===== src/rtl/tt_input_conditioner.sv =====
// tt_input_conditioner: per-pin 2-flop synchronizer plus counter debounce with optional edge strobes.
// Define INPUT_EDGE_DETECT_EN to build rise_pulse/fall_pulse/changed; otherwise they are tied to 0.
module tt_input_conditioner #(
   parameter int WIDTH           = 8,
   parameter int DEBOUNCE_CYCLES = 2080
) (
   input  logic             clk,
   input  logic             rst_n,
   input  logic             ena,
   input  logic [WIDTH-1:0] pin_in,
   output logic [WIDTH-1:0] ui_out,
   output logic [WIDTH-1:0] rise_pulse,
   output logic [WIDTH-1:0] fall_pulse,
   output logic             changed
);
   localparam logic [11:0] LAST = 12'(DEBOUNCE_CYCLES - 1);

   logic [WIDTH-1:0]       s1_q, s1_d, s2_q, s2_d, st_q, st_d;
   logic [WIDTH-1:0][11:0] cnt_q, cnt_d;

   always_comb begin
      s1_d  = pin_in;
      s2_d  = s1_q;
      st_d  = st_q;
      cnt_d = cnt_q;
      if (ena) begin
         for (int i = 0; i < WIDTH; i++) begin
            if (s2_q[i] == st_q[i]) begin
               cnt_d[i] = '0;
            end else if (cnt_q[i] == LAST) begin
               st_d[i]  = s2_q[i];
               cnt_d[i] = '0;
            end else begin
               cnt_d[i] = cnt_q[i] + 12'd1;
            end
         end
      end
   end

   always_ff @(posedge clk) begin
      if (!rst_n) begin
         s1_q  <= '0;
         s2_q  <= '0;
         st_q  <= '0;
         cnt_q <= '0;
      end else begin
         s1_q  <= s1_d;
         s2_q  <= s2_d;
         st_q  <= st_d;
         cnt_q <= cnt_d;
      end
   end

   assign ui_out = st_q;

`ifdef INPUT_EDGE_DETECT_EN
   logic [WIDTH-1:0] rise_q, rise_d, fall_q, fall_d;

   // st only moves on an accepted level, so its next-state difference is the strobe
   always_comb begin
      rise_d = st_d & ~st_q;
      fall_d = ~st_d & st_q;
   end

   always_ff @(posedge clk) begin
      if (!rst_n) begin
         rise_q <= '0;
         fall_q <= '0;
      end else begin
         rise_q <= rise_d;
         fall_q <= fall_d;
      end
   end

   assign rise_pulse = rise_q;
   assign fall_pulse = fall_q;
   assign changed    = |(rise_q | fall_q);
`else
   assign rise_pulse = '0;
   assign fall_pulse = '0;
   assign changed    = 1'b0;
`endif
endmodule


===== config.mk =====
export PLATFORM = asap7
export DESIGN_NAME = tt_input_conditioner
export DESIGN_NICKNAME = d
export VERILOG_FILES = /design/src/rtl/tt_input_conditioner.sv
export SDC_FILE = /design/constraint.sdc
export NUM_CORES = 1
export LEC_CHECK = 0
export ABC_AREA = 0
export BUFFER_PORTS_ARGS = -buffer_cell BUFx3_ASAP7_75t_R
export CAP_MARGIN = 25
export CELL_PAD_IN_SITES_DETAIL_PLACEMENT = 2
export CELL_PAD_IN_SITES_GLOBAL_PLACEMENT = 2
export CORE_MARGIN = 1.5
export CORE_UTILIZATION = 39
export CORNER = BC
export CTS_CLUSTER_SIZE = 14
export DETAILED_ROUTE_END_ITERATION = 8
export PLACE_DENSITY = 0.89
export SYNTH_ARGS = -nofsm -noshare
export SYNTH_HDL_FRONTEND = slang
export SYNTH_SLANG_ARGS = --single-unit

===== constraint.sdc =====
# times in ps, capacitances in fF
create_clock -name clk -period 260 [get_ports clk]
set_input_delay 26 -clock clk [delete_from_list [all_inputs] [get_ports clk]]
set_output_delay 26 -clock clk [all_outputs]
set_load 5 [all_outputs]

; Yosys cells after proc, flatten, opt, wreduce, memory -nomap -nowiden
; Index checks and enable logic that the tools add are counted.
[totals]
word_cells = 74
reg_bits = 120
[classes]
n_eq_ne = 16
bitwise = 8
addsub = 8
reduce_logical = 8
n_mux = 16
[ops]
columns = cell, n
row1 = 12-bit two-way mux, 16
row2 = "12-bit by 1-bit adder with 12-bit output, second input constant", 8
row3 = "12-bit == test, second input constant", 8
row4 = 3-bit AND reduction, 8
row5 = 1-bit == test, 8
row6 = 1-bit NOT, 8

; Longest topological paths before layout
; Gate-level depths: netlist of run 1.
[logic_depth]
word_depth = 3
depth_mapped = 7
mapped_depth_nobuf = 4

; Worst setup path before layout of run 1
; OpenSTA, ideal clock, no wires.
[synth_timing]
kind = reg-to-reg
from = register cnt_q[48] in the netlist's numbering
to = register cnt_q[55] in the netlist's numbering
path_slack_ps = 77.5
t_required_ps = 245.0
period_less_slack_ps = 182.5
arrival_time_ps = 167.5
n_path_buf = 0
setup_time_ps = 15.0
path_stages_with_launch = 5
cell_sequence = DFFHQNx1 OR4x2 OR5x1 XOR2x2 AND2x2
[synth_between]
elab_chain_len = 3
elab_cells_between_ends = 4
classes_between = add/sub (1) / eq/ne (1) / mux (2)
[synth_rtl]
columns = element, line
row1 = "start, declared", 19  ; logic [WIDTH-1:0][11:0] cnt_q, cnt_d;
row2 = "start signal, assigned", 50  ; cnt_q <= cnt_d;
row3 = 12-bit by 1-bit adder with 12-bit output / 12-bit == test (equally long branches), "34, 30"
row4 = 12-bit two-way mux *, 30  ; end else if (cnt_q[i] == LAST) begin
row5 = 12-bit two-way mux *, 28  ; if (s2_q[i] == st_q[i]) begin
; Every way passes the cells marked *; elsewhere a longest branch is shown, timed or not.
; A chain may end at the register's enable or synchronous reset.

; Worst setup path after layout of run 1
[layout_timing]
from = register cnt_q[14] in the netlist's numbering
to = register cnt_q[21] in the netlist's numbering
; Same word-level chain as after synthesis.

==> metrics.md, run 1 <==
| Metric | Value |
|---|---|
| Avg Inst Size Synth | `0.132 um^2` |
| DIE HEIGHT | `17.9 um` |
| Endpoints failing hold | `0` |
| Register area share after synthesis | `40.5%` |
| Initial Util | `39.9%` |
| Cell with the most instances after synthesis | `DFFHQNx1` |
| Hold Crit Endpoint | `ui_out[1]` |
| Vias in the first global route | `5967` |
| Worst Path Arrival | `245 ps` |
| Top area cells in the synthesized netlist | `DFFHQNx1 40%, AND3x1 6.8%, OAI21x1 5.0%` |
| Slew @ Worst Pin | `87.5 ps` |
| GR Util All Layers | `6.53%` |
| Finished Core Util | `44.6%` |
| ANT cells | `0` |
| Aggregate routed wire length | `1700 um` |
| Final worst setup slack | `71.3 ps` |
| Post-CTS Setup Inserts | `0` |
| PortBufs | `18` |
| Vias per cell | `7.03` |
| Outcome | `finished clean` |
| Mapped Cells | `653` |
| Top post-synthesis cells by count | `120 x DFFHQNx1, 67 x AND3x1, 59 x INVx1, 41 x BUFx2, 41 x OR3x1` |
| HPWL after detailed placement | `1140 um` |
| Slew headroom | `72.7%` |
| Max_cap viols | `0` |
| Critical path peak fanout | `15` |
| Largest net degree at the start of global routing | `34` |
| Via count | `5683` |
| Dpl ws | `62.0 ps` |
| Synth-to-Final Area Change | `11.8%` |
| Final min period | `189 ps` |
| Pwr Density | `18500 nW/um^2` |
| Post-synth top area share | `40.5%` |
| Die ar. | `320 um^2` |
| Slew Limit Fails | `0` |
| Top-level port count | `36` |
| Drt drc | `0` |
| # setup viols final | `0` |
| R2r setup slk | `71 ps` |
| Clk slew on worst S/H paths | `12 ps` |
| First-pass iteration count of the detailed router | `4` |
| Max H-tree Level | `4` |
| Setup TNS Final | `0 ps` |
| TritonCTS Sinks | `120` |
| Proportion of layout cells with a drive suffix above 1 | `29.9%` |
| Nets | `698` |
| Yosys reg bits | `120` |
| Peak supply drop | `5.83 mV` |
| Post-synthesis cell type count | `34` |
| Num CTS Buffers | `17` |
| Worst hold path startpoint | `rst_n` |
| Hold Crit Depth | `3` |
| First-pass GRT wire length | `2800 um` |
| CTS root buf | `BUFx4` |
| Final Cycle Share | `72.6%` |
| Count of warnings emitted by yosys | `1` |
| P_leak | `0.0597 uW` |
| Clock Latency Late Sink | `62 ps` |
| Fill cell total of the finished layout | `1315` |
| Crit end category | `register` |
| Gpl congestion | `0.553` |
| WS Path Type | `register to register` |
| Worst reg2reg startpoint | `cnt_q[14]` |
| Cell Area, Synth | `86.4 um^2` |
| Number of DRC violations after detailed-routing iteration 0 | `149` |
| Core footprint | `217 um^2` |
| Clock Skews | `4.17 ps` |
| Data required, critical path | `317 ps` |
| Worst setup SP type | `register` |
| Worst-case clock buffer depth | `2` |
| Post-route ant nets | `0` |
| Grt total ovfl | `0` |
| Synth area leader | `DFFHQNx1` |
| WL/cell | `2.10 um` |
| FF-to-FF End | `cnt_q[21]` |
| Hold Crit Class | `input pin to register` |
| Fin cells | `808` |
| Rows | `54` |
| CTS tree | `done` |
| Fmax | `5300 MHz` |
| Placed insts | `751` |
| Synth Flop Type | `DFFHQNx1` |
| Reg2Reg Depth | `4` |
| Post_cts resized | `0` |
| Die Width | `17.9 um` |
| Synth async-reset ratio | `0%` |
| RSZ-0062 raised after global routing | `no` |
-- cell families (layout without fill, tap and decap cells) --
logic type	count (synthesis)	after routing	synth area share, %
AOI/OAI and AO/OA	103	103	14.4
xor gates and xnor gates	33	33	6.13
buffers and inverters	109	140	7.61
DFF	120	120	40.5
other	1	17	0.0506
and+or+nand+nor	287	287	31.3
-- report_power, final --
group | switching [uW] | internal [uW] | leakage [uW]
clock | 330 | 649 | 0.00616
combinational | 50.1 | 37.0 | 0.0339
sequential | 10.6 | 706 | 0.0197
total | 391 | 1390 | 0.0597
-- cells in the final DEF (no fill, tap or decap), drive strengths merged, types with 16 or more instances in the layout --
cell,Yosys,final
NAND2,21,21
OAI21,37,37
AND2,33,33
XOR2,16,16
NOR2,31,31
XNOR2,17,17
INV,60,68
BUF,49,72
AND3,69,69
AND4,20,20
TIELO,1,17
OR4,23,23
OA21,23,23
DFFHQN,120,120
OR3,42,42
-- worst max-delay path, stage by stage, from the launching register on --
cell and delay (ps):
DFFHQNx1 46, OR3x1 24, OR4x2 54, OR5x1 42, AND3x2 16
-- per-layer routing --
| layer | vias to the layer above | wire (um) | GRT usage (%) |
|---|---|---|---|
| M7 | - | 0 | 0 |
| M3 | 146 | 908 | 14.4 |
| M2 | 3177 | 687 | 13.5 |
| M6 | 0 | 0 | 0 |
| M1 | 2327 | - | - |
| M5 | 0 | 31 | 1.55 |
| M4 | 33 | 72 | 2.10 |
-- sequential cells by signal, summed over array words and instances, names as in the netlist --
| name | cells |
|---|---|
| s1_q | 8 |
| ui_out | 8 |
| cnt_q | 96 |
| s2_q | 8 |
-- stage by stage --
step	power (uW)	hold slack, ps	instance area, um^2
final	1780	8.20	96.6
after global routing	1820	5.85	96.6
after CTS	1790	5.61	96.6
after detailed placement	817	33.6	88.3
after global placement	815	33.2	88.3
after floorplan	815	28.2	87.1
-- worst max path at each step --
| stage | from | end | depth (start not counted) |
|---|---|---|---|
| after CTS | cnt_q[48] | cnt_q[55] | 4 |
| after global placement | ena | cnt_q[10] | 5 |
| after floorplan | cnt_q[48] | cnt_q[55] | 4 |
| after detailed placement | ena | cnt_q[55] | 6 |
| final | cnt_q[14] | cnt_q[21] | 4 |
| after global routing | cnt_q[14] | cnt_q[22] | 4 |
-- area by class of cell --
cell class	count	area, um^2	area share (%)
Clock inverter	8	0.758	0.785
Sequential cell	120	35.0	36.2
Tie cell	17	0.744	0.770
Clock buffer	24	5.70	5.90
Tap cell	108	3.15	3.26
Inverter	60	2.65	2.75
Timing Repair Buffer	48	3.83	3.97
Multi-Input combinational cell	423	44.8	46.4
-- what timing repair did --
| action | in CTS | in global routing |
|---|---|---|
| setup endpoints to repair | 0 | 0 |
| hold buffers | 25 | 0 |
| endpoints found under the hold margin | 10 | 0 |
No activity file was read; power rests on OpenSTA's default activity.
==> run 2: changes to the inputs <==
--- a/config.mk
+++ b/config.mk
@@ -5,13 +5,13 @@
 export SDC_FILE = /design/constraint.sdc
 export NUM_CORES = 1
 export LEC_CHECK = 0
-export ABC_AREA = 0
+export ABC_AREA = 1
 export BUFFER_PORTS_ARGS = -buffer_cell BUFx3_ASAP7_75t_R
 export CAP_MARGIN = 25
 export CELL_PAD_IN_SITES_DETAIL_PLACEMENT = 2
 export CELL_PAD_IN_SITES_GLOBAL_PLACEMENT = 2
 export CORE_MARGIN = 1.5
-export CORE_UTILIZATION = 39
+export CORE_UTILIZATION = 37
 export CORNER = BC
 export CTS_CLUSTER_SIZE = 14
 export DETAILED_ROUTE_END_ITERATION = 8
==> constraint.sdc (replaced) <==
# times in ps, capacitances in fF
create_clock -name clk -period 166 [get_ports clk]
set_input_delay 16.6 -clock clk [delete_from_list [all_inputs] [get_ports clk]]
set_output_delay 16.6 -clock clk [all_outputs]
set_load 5 [all_outputs]
==> metrics.md, run 2 <==
| Metric | Value |
|---|---|
| Worst setup SP type | `register (unchanged)` |
| FF-to-FF End | `cnt_q[11] (was cnt_q[21])` |
| Top area cells in the synthesized netlist | `DFFHQNx1 37%, NOR2x1 8.0%, NAND2x1 6.9% (was DFFHQNx1 40%, AND3x1 6.8%, OAI21x1 5.0%)` |
| Nets | `884 (was 698)` |
| Peak supply drop | `7.60 mV (was 5.83 mV)` |
| ANT cells | `0 (unchanged)` |
| Post-synthesis cell type count | `38 (was 34)` |
| Post-synth top area share | `36.6% (was 40.5%)` |
| Worst hold slack | `2.74 ps (was 8.20 ps)` |
| # setup viols final | `1 (was 0)` |
| Avg Inst Size Synth | `0.126 um^2 (was 0.132 um^2)` |
| Worst reg2reg startpoint | `cnt_q[0] (was cnt_q[14])` |
| Largest net degree at the start of global routing | `40 (was 34)` |
| Register area share after synthesis | `36.6% (was 40.5%)` |
| Mapped Cells | `759 (was 653)` |
| Clk slew on worst S/H paths | `10 ps (was 12 ps)` |
| Worst Path Arrival | `216 ps (was 245 ps)` |
| Setup TNS Final | `-0.296 ps (was 0 ps)` |
| CTS root buf | `BUFx4 (unchanged)` |
| Worst hold path startpoint | `pin_in[3] (was rst_n)` |
| First-pass GRT wire length | `3300 um (was 2800 um)` |
| Final worst setup slack | `-0.296 ps (was 71.3 ps)` |
| Failing checks | `setup timing` |
| Yosys reg bits | `120 (unchanged)` |
| Pwr Density | `24800 nW/um^2 (was 18500 nW/um^2)` |
| TritonCTS Sinks | `120 (unchanged)` |
| Post-route ant nets | `0 (unchanged)` |
| Reg2Reg Depth | `8 (was 4)` |
| Max H-tree Level | `4 (unchanged)` |
| R2r setup slk | `-0.3 ps (was 71 ps)` |
| Drt drc | `0 (unchanged)` |
| Core footprint | `255 um^2 (was 217 um^2)` |
| Crit end category | `register (unchanged)` |
| Clock Latency Late Sink | `62 ps (about the same)` |
| Initial Util | `37.4% (was 39.9%)` |
| Worst-case clock buffer depth | `2 (unchanged)` |
| Final min period | `166 ps (was 189 ps)` |
| Endpoints failing hold | `0 (unchanged)` |
| Finished Core Util | `44.2% (was 44.6%)` |
| Aggregate routed wire length | `2130 um (was 1700 um)` |
| WL/cell | `2.12 um (was 2.10 um)` |
| Vias in the first global route | `6772 (was 5967)` |
| RSZ-0062 raised after global routing | `yes (was no)` |
| Clock Skews | `3.73 ps (was 4.17 ps)` |
| WS Path Type | `register to register (unchanged)` |
| PortBufs | `18 (unchanged)` |
| Hold Crit Class | `input pin to register (unchanged)` |
| Synth Flop Type | `DFFHQNx1 (unchanged)` |
| Data required, critical path | `216 ps (was 317 ps)` |
| Via count | `6499 (was 5683)` |
| Top post-synthesis cells by count | `120 x DFFHQNx1, 104 x INVx1, 87 x NOR2x1, 75 x NAND2x1, 40 x AND2x2 (was 120 x DFFHQNx1, 67 x AND3x1, 59 x INVx1, 41 x BUFx2, 41 x OR3x1)` |
| Slew headroom | `78.0% (was 72.7%)` |
| Slew @ Worst Pin | `70.3 ps (was 87.5 ps)` |
| Grt total ovfl | `0 (unchanged)` |
| Num CTS Buffers | `17 (unchanged)` |
| Outcome | `finished, violations left (was finished clean)` |
| Gpl congestion | `0.531 (was 0.553)` |
| Die Width | `19.1 um (was 17.9 um)` |
| Proportion of layout cells with a drive suffix above 1 | `31.7% (was 29.9%)` |
| HPWL after detailed placement | `1340 um (was 1140 um)` |
| Fmax | `6010 MHz (was 5300 MHz)` |
| Rows | `59 (was 54)` |
| Critical path peak fanout | `5 (was 15)` |
| P_leak | `0.0729 uW (was 0.0597 uW)` |
| Number of DRC violations after detailed-routing iteration 0 | `86 (was 149)` |
| Hold Crit Endpoint | `s1_q[3] (was ui_out[1])` |
| Count of warnings emitted by yosys | `1 (unchanged)` |
| Cell Area, Synth | `95.5 um^2 (was 86.4 um^2)` |
| Commonest non-fill, non-tap cells in the layout | `120 x DFFHQNx1, 104 x INVx1, 87 x NOR2x1, 77 x BUFx3, 74 x NAND2x1 (was 120 x DFFHQNx1, 67 x AND3x1, 59 x INVx1, 41 x OR3x1, 37 x OAI21x1)` |
| GR Util All Layers | `6.94% (was 6.53%)` |
| Cell with the most instances after synthesis | `DFFHQNx1 (unchanged)` |
| Most common cell after layout, fill and taps aside | `DFFHQNx1 (unchanged)` |
| Synth-to-Final Area Change | `18.2% (was 11.8%)` |
| Hold Crit Depth | `5 (was 3)` |
| First-pass iteration count of the detailed router | `4 (unchanged)` |
| DIE HEIGHT | `19.1 um (was 17.9 um)` |
| Top reg by flops | `cnt_q (unchanged)` |
| CTS tree | `done (unchanged)` |
| Max_cap viols | `0 (unchanged)` |
| Die ar. | `364 um^2 (was 320 um^2)` |
| Final Cycle Share | `100% (was 72.6%)` |
| Synth area leader | `DFFHQNx1 (unchanged)` |
| Slew Limit Fails | `0 (unchanged)` |
| Vias per cell | `6.49 (was 7.03)` |
| Top-level port count | `36 (unchanged)` |
| Synth async-reset ratio | `0% (unchanged)` |
| Flip-flop count of the largest register after layout | `96 (unchanged)` |
run 2: cell count changes after synthesis, sizes merged, moves of 10 or more:
| cell | delta |
|---|---|
| AND3 | -36 |
| AND5 | -11 |
| AO21 | +22 |
| AOI21 | +29 |
| BUF | -11 |
| INV | +48 |
| NAND2 | +66 |
| NAND3 | +10 |
| NOR2 | +72 |
| OR3 | -40 |
| OR4 | -14 |
| OR5 | -12 |
run 2: critical path: stages, from the launching register on:
cell	delay, ps
DFFHQNx1	41
NOR2x1	16
NAND2x2	19
NOR2x2	13
NAND2x2	14
INVx2	8
NAND2x1	15
NAND2x1	14
AOI21x1	12
run 2: what timing repair did:
item                       CTS  global route
hold buffers                31             1
gates resized for setup      1             1
hold endpoints to repair    36             1
setup buffers                0             7
setup endpoints to repair    2             7
pin swaps                    1             3
run 2: through the flow:
| step | cell area (um^2) | total power [uW] | worst slack, ps | cells |
|---|---|---|---|---|
| 2_1_floorplan | 96.2 | 1280 | 1.82 | 775 |
| 3_3_place_gp | 104 | 1300 | 1.94 | 933 |
| 3_5_place_dp | 104 | 1310 | -0.992 | 933 |
| 4_1_cts | 112 | 2810 | 0.420 | 994 |
| 5_1_grt | 113 | 2850 | -9.18 | 1002 |
| 6_report | 113 | 2800 | -0.296 | 1002 |
run 2: worst max path at each step:
stage | from | end | slack (ps)
2_1_floorplan | cnt_q[84] | cnt_q[91] | 2
3_3_place_gp | cnt_q[60] | cnt_q[66] | 2
3_5_place_dp | cnt_q[60] | cnt_q[66] | -1
4_1_cts | cnt_q[14] | cnt_q[18] | 0.4
5_1_grt | cnt_q[0] | cnt_q[11] | -9
6_report | cnt_q[0] | cnt_q[11] | -0.3
run 2: final cells by class:
class                   count  area (um^2)
repair buffers            117         10.2
fillers                  1532          143
tie cells                  17        0.744
well taps                 118         3.44
inverters                 108         4.81
multi-input cells         492         52.5
clock inverters             1       0.0729
flip-flops and latches    120         35.0
clock buffers              29         6.11
run 2: power by group:
group          switching (uW)  internal, uW
Combinational             110          70.1
Clock                     474          1030
Sequential               8.26          1100
run 2: cells by family after synthesis:
logic type / count (synthesis) / synth area share [%]
xor gates and xnor gates: 20 / 3.36
and+or+nand+nor: 321 / 33.5
AOI/OAI and AO/OA: 151 / 17.9
DFF: 120 / 36.6
buffers and inverters: 146 / 8.58
other: 1 / 0.0458
run 2: metal layers:
layer / global-route usage [%] / wire length (um) / vias to the layer above / part of all wire [%]
M1: - / - / 2654 / -
M2: 14.3 / 834 / 3643 / 39
M3: 15.6 / 1170 / 160 / 55
M4: 1.56 / 78 / 42 / 3.7
M5: 1.87 / 41 / 0 / 1.9
M6: 0 / 0 / 0 / 0
M7: 0 / 0 / - / 0
==> run 3: changes to the inputs <==
--- a/config.mk
+++ b/config.mk
@@ -16,6 +16,7 @@
 export CTS_CLUSTER_SIZE = 14
 export DETAILED_ROUTE_END_ITERATION = 8
 export PLACE_DENSITY = 0.89
+export SETUP_SLACK_MARGIN = 2.0
 export SYNTH_ARGS = -nofsm -noshare
 export SYNTH_HDL_FRONTEND = slang
 export SYNTH_SLANG_ARGS = --single-unit
==> metrics.md, run 3 (same netlist as run 2, synthesis figures left out) <==
| Metric | Value |
|---|---|
| Outcome | `finished clean (was finished, violations left)` |
| CTS root buf | `BUFx4 (unchanged)` |
| Routed M4 length | `77 um (was 78 um)` |
| Slew headroom | `68.3% (was 78.0%)` |
| Die Width | `19.1 um (unchanged)` |
| CTS tree | `done (unchanged)` |
| Crit end category | `register (unchanged)` |
| Core footprint | `255 um^2 (unchanged)` |
| Worst setup SP type | `register (unchanged)` |
| Grt total ovfl | `0 (unchanged)` |
| Slew Limit Fails | `0 (unchanged)` |
| Post-route ant nets | `0 (unchanged)` |
| PortBufs | `18 (unchanged)` |
| Largest net degree at the start of global routing | `39 (was 40)` |
| Cell Area, Placed | `104 um^2 (about the same)` |
| Data required, critical path | `219 ps (was 216 ps)` |
| Top reg by flops | `cnt_q (unchanged)` |
| Most common cell after layout, fill and taps aside | `DFFHQNx1 (unchanged)` |
| Fmax | `6170 MHz (was 6010 MHz)` |
| First-pass iteration count of the detailed router | `4 (unchanged)` |
| Fill cell total of the finished layout | `1611 (was 1532)` |
| CP max-delay cell | `DFFHQNx1 (unchanged)` |
| Hold Crit Class | `input pin to register (unchanged)` |
| M3 routed WL | `1160 um (was 1170 um)` |
| Post-route M2 wirelength | `842 um (was 834 um)` |
| DIE HEIGHT | `19.1 um (unchanged)` |
| Flip-flop count of the largest register after layout | `96 (unchanged)` |
| Aggregate routed wire length | `2110 um (was 2130 um)` |
| RSZ-0062 raised after global routing | `yes (unchanged)` |
| GR Util All Layers | `7.01% (was 6.94%)` |
| Rows | `59 (unchanged)` |
| Initial Util | `37.4% (unchanged)` |
| WL/cell | `2.08 um (was 2.12 um)` |
| Buf/Inv on CP | `1 (unchanged)` |
| # setup viols final | `0 (was 1)` |
| Num CTS Buffers | `17 (unchanged)` |
| Drt drc | `0 (unchanged)` |
| Proportion of layout cells with a drive suffix above 1 | `33.1% (was 31.7%)` |
| Synth-to-Final Area Change | `18.4% (was 18.2%)` |
| Peak supply drop | `10.9 mV (was 7.60 mV)` |
| Worst Path Arrival | `215 ps (was 216 ps)` |
| Nets | `894 (was 884)` |
| Max_cap viols | `0 (unchanged)` |
| Endpoints failing hold | `0 (unchanged)` |
| Critical path peak fanout | `5 (unchanged)` |
| Post-route total power | `2580 uW (was 2800 uW)` |
| HPWL after detailed placement | `1390 um (was 1340 um)` |
| Vias per cell | `6.46 (was 6.49)` |
| Clk slew on worst S/H paths | `12 ps (was 10 ps)` |
| Worst-case clock buffer depth | `2 (unchanged)` |
| Pwr Density | `22800 nW/um^2 (was 24800 nW/um^2)` |
| Vias in the first global route | `6840 (was 6772)` |
| Top-level port count | `36 (unchanged)` |
| Slowest Stage Delay on Critical Path | `42 ps (was 41 ps)` |
| Max H-tree Level | `4 (unchanged)` |
| First-pass GRT wire length | `3330 um (was 3300 um)` |
| Gpl congestion | `0.535 (was 0.531)` |
| Commonest non-fill, non-tap cells in the layout | `120 x DFFHQNx1, 101 x INVx1, 87 x NOR2x1, 81 x BUFx3, 72 x NAND2x1 (was 120 x DFFHQNx1, 104 x INVx1, 87 x NOR2x1, 77 x BUFx3, 74 x NAND2x1)` |
| TritonCTS Sinks | `120 (unchanged)` |
| ANT cells | `0 (unchanged)` |
| Cell area after layout | `113 um^2 (about the same)` |
| Final Cycle Share | `97.7% (was 100%)` |
| WS Path Type | `register to register (unchanged)` |
| Final min period | `162 ps (was 166 ps)` |
| Die ar. | `364 um^2 (unchanged)` |
| Number of DRC violations after detailed-routing iteration 0 | `79 (was 86)` |
| CP cell instances | `NOR2x1 -> NAND3x2 -> NOR2x2 -> BUFx6f -> OAI21x1 -> NAND2x1 -> AOI21x1 (was NOR2x1 -> NAND2x2 -> NOR2x2 -> NAND2x2 -> INVx2 -> NAND2x1 -> NAND2x1 -> AOI21x1)` |
| Clock Latency Late Sink | `64 ps (was 62 ps)` |
| Via count | `6548 (was 6499)` |
| Clock Skews | `4.51 ps (was 3.73 ps)` |
| P_leak | `0.0733 uW (was 0.0729 uW)` |
| Crit-path leading delay family | `simple AND/OR/NAND/NOR gates (unchanged)` |
| Slew @ Worst Pin | `102 ps (was 70.3 ps)` |
run 3: worst min-delay path, cell delays in order:
cell and delay (ps):
BUFx2 11, BUFx3 11, BUFx2 12, AND2x2 13, BUFx2 12
run 3: layout make-up:
cell class / instances / area (um^2) / area share (%)
Clock buffer: 20 / 4.16 / 3.68
Clock inverter: 12 / 1.08 / 0.954
Tap cell: 118 / 3.44 / 3.04
Sequential cell: 120 / 35.0 / 30.9
Tie cell: 17 / 0.744 / 0.658
Timing Repair Buffer: 127 / 11.2 / 9.92
Multi-Input combinational cell: 492 / 52.6 / 46.5
Inverter: 108 / 4.86 / 4.29
run 3: power by group:
part / switching, uW / internal [uW]
Clock: 539 / 750
Sequential: 8.09 / 1100
Combinational: 111 / 72.0
run 3: through the flow:
step | setup TNS [ps] | hold WS [ps] | cells | setup slack, ps | util, %
floorplan | 0 | 18.8 | 775 | 2.95 | -
detailed placement | -2.97 | 29.7 | 938 | -1.82 | 40.7
finish | 0 | 2.08 | 1014 | 3.89 | 44.3
global placement | 0 | 29.5 | 938 | 2.02 | 40.7
global route | -8.71 | 0.579 | 1014 | -4.34 | 44.3
CTS | 0 | 0.140 | 1004 | 2.06 | 43.8
run 3: layer usage:
layer  GRT usage [%]  vias to the layer above  part of all wire, %
M7                 0                        -                    0
M6                 0                        0                    0
M5              1.57                        0                  1.8
M4              1.71                       44                  3.6
M3              16.0                      175                   55
M2              14.3                     3653                   40
M1                 -                     2676                    -
run 3: timing repair:
item / 4_1_cts / 5_1_grt
pin swaps: 0 / 13
hold buffers: 34 / 1
setup endpoints to repair: 2 / 14
setup buffers: 0 / 9
endpoints found under the hold margin: 31 / 1
gates resized for setup: 1 / 10
run 3: path summary, 6_finish.rpt:
path | start | end | slack (ps) | cells after the start
worst min register to register | s1_q[5] | s2_q[5] | 32 | 1
worst min-delay path | pin_in[3] | s1_q[3] | 2 | 5
worst max register to register | cnt_q[60] | cnt_q[67] | 4 | 7
worst max-delay path | cnt_q[60] | cnt_q[67] | 4 | 7
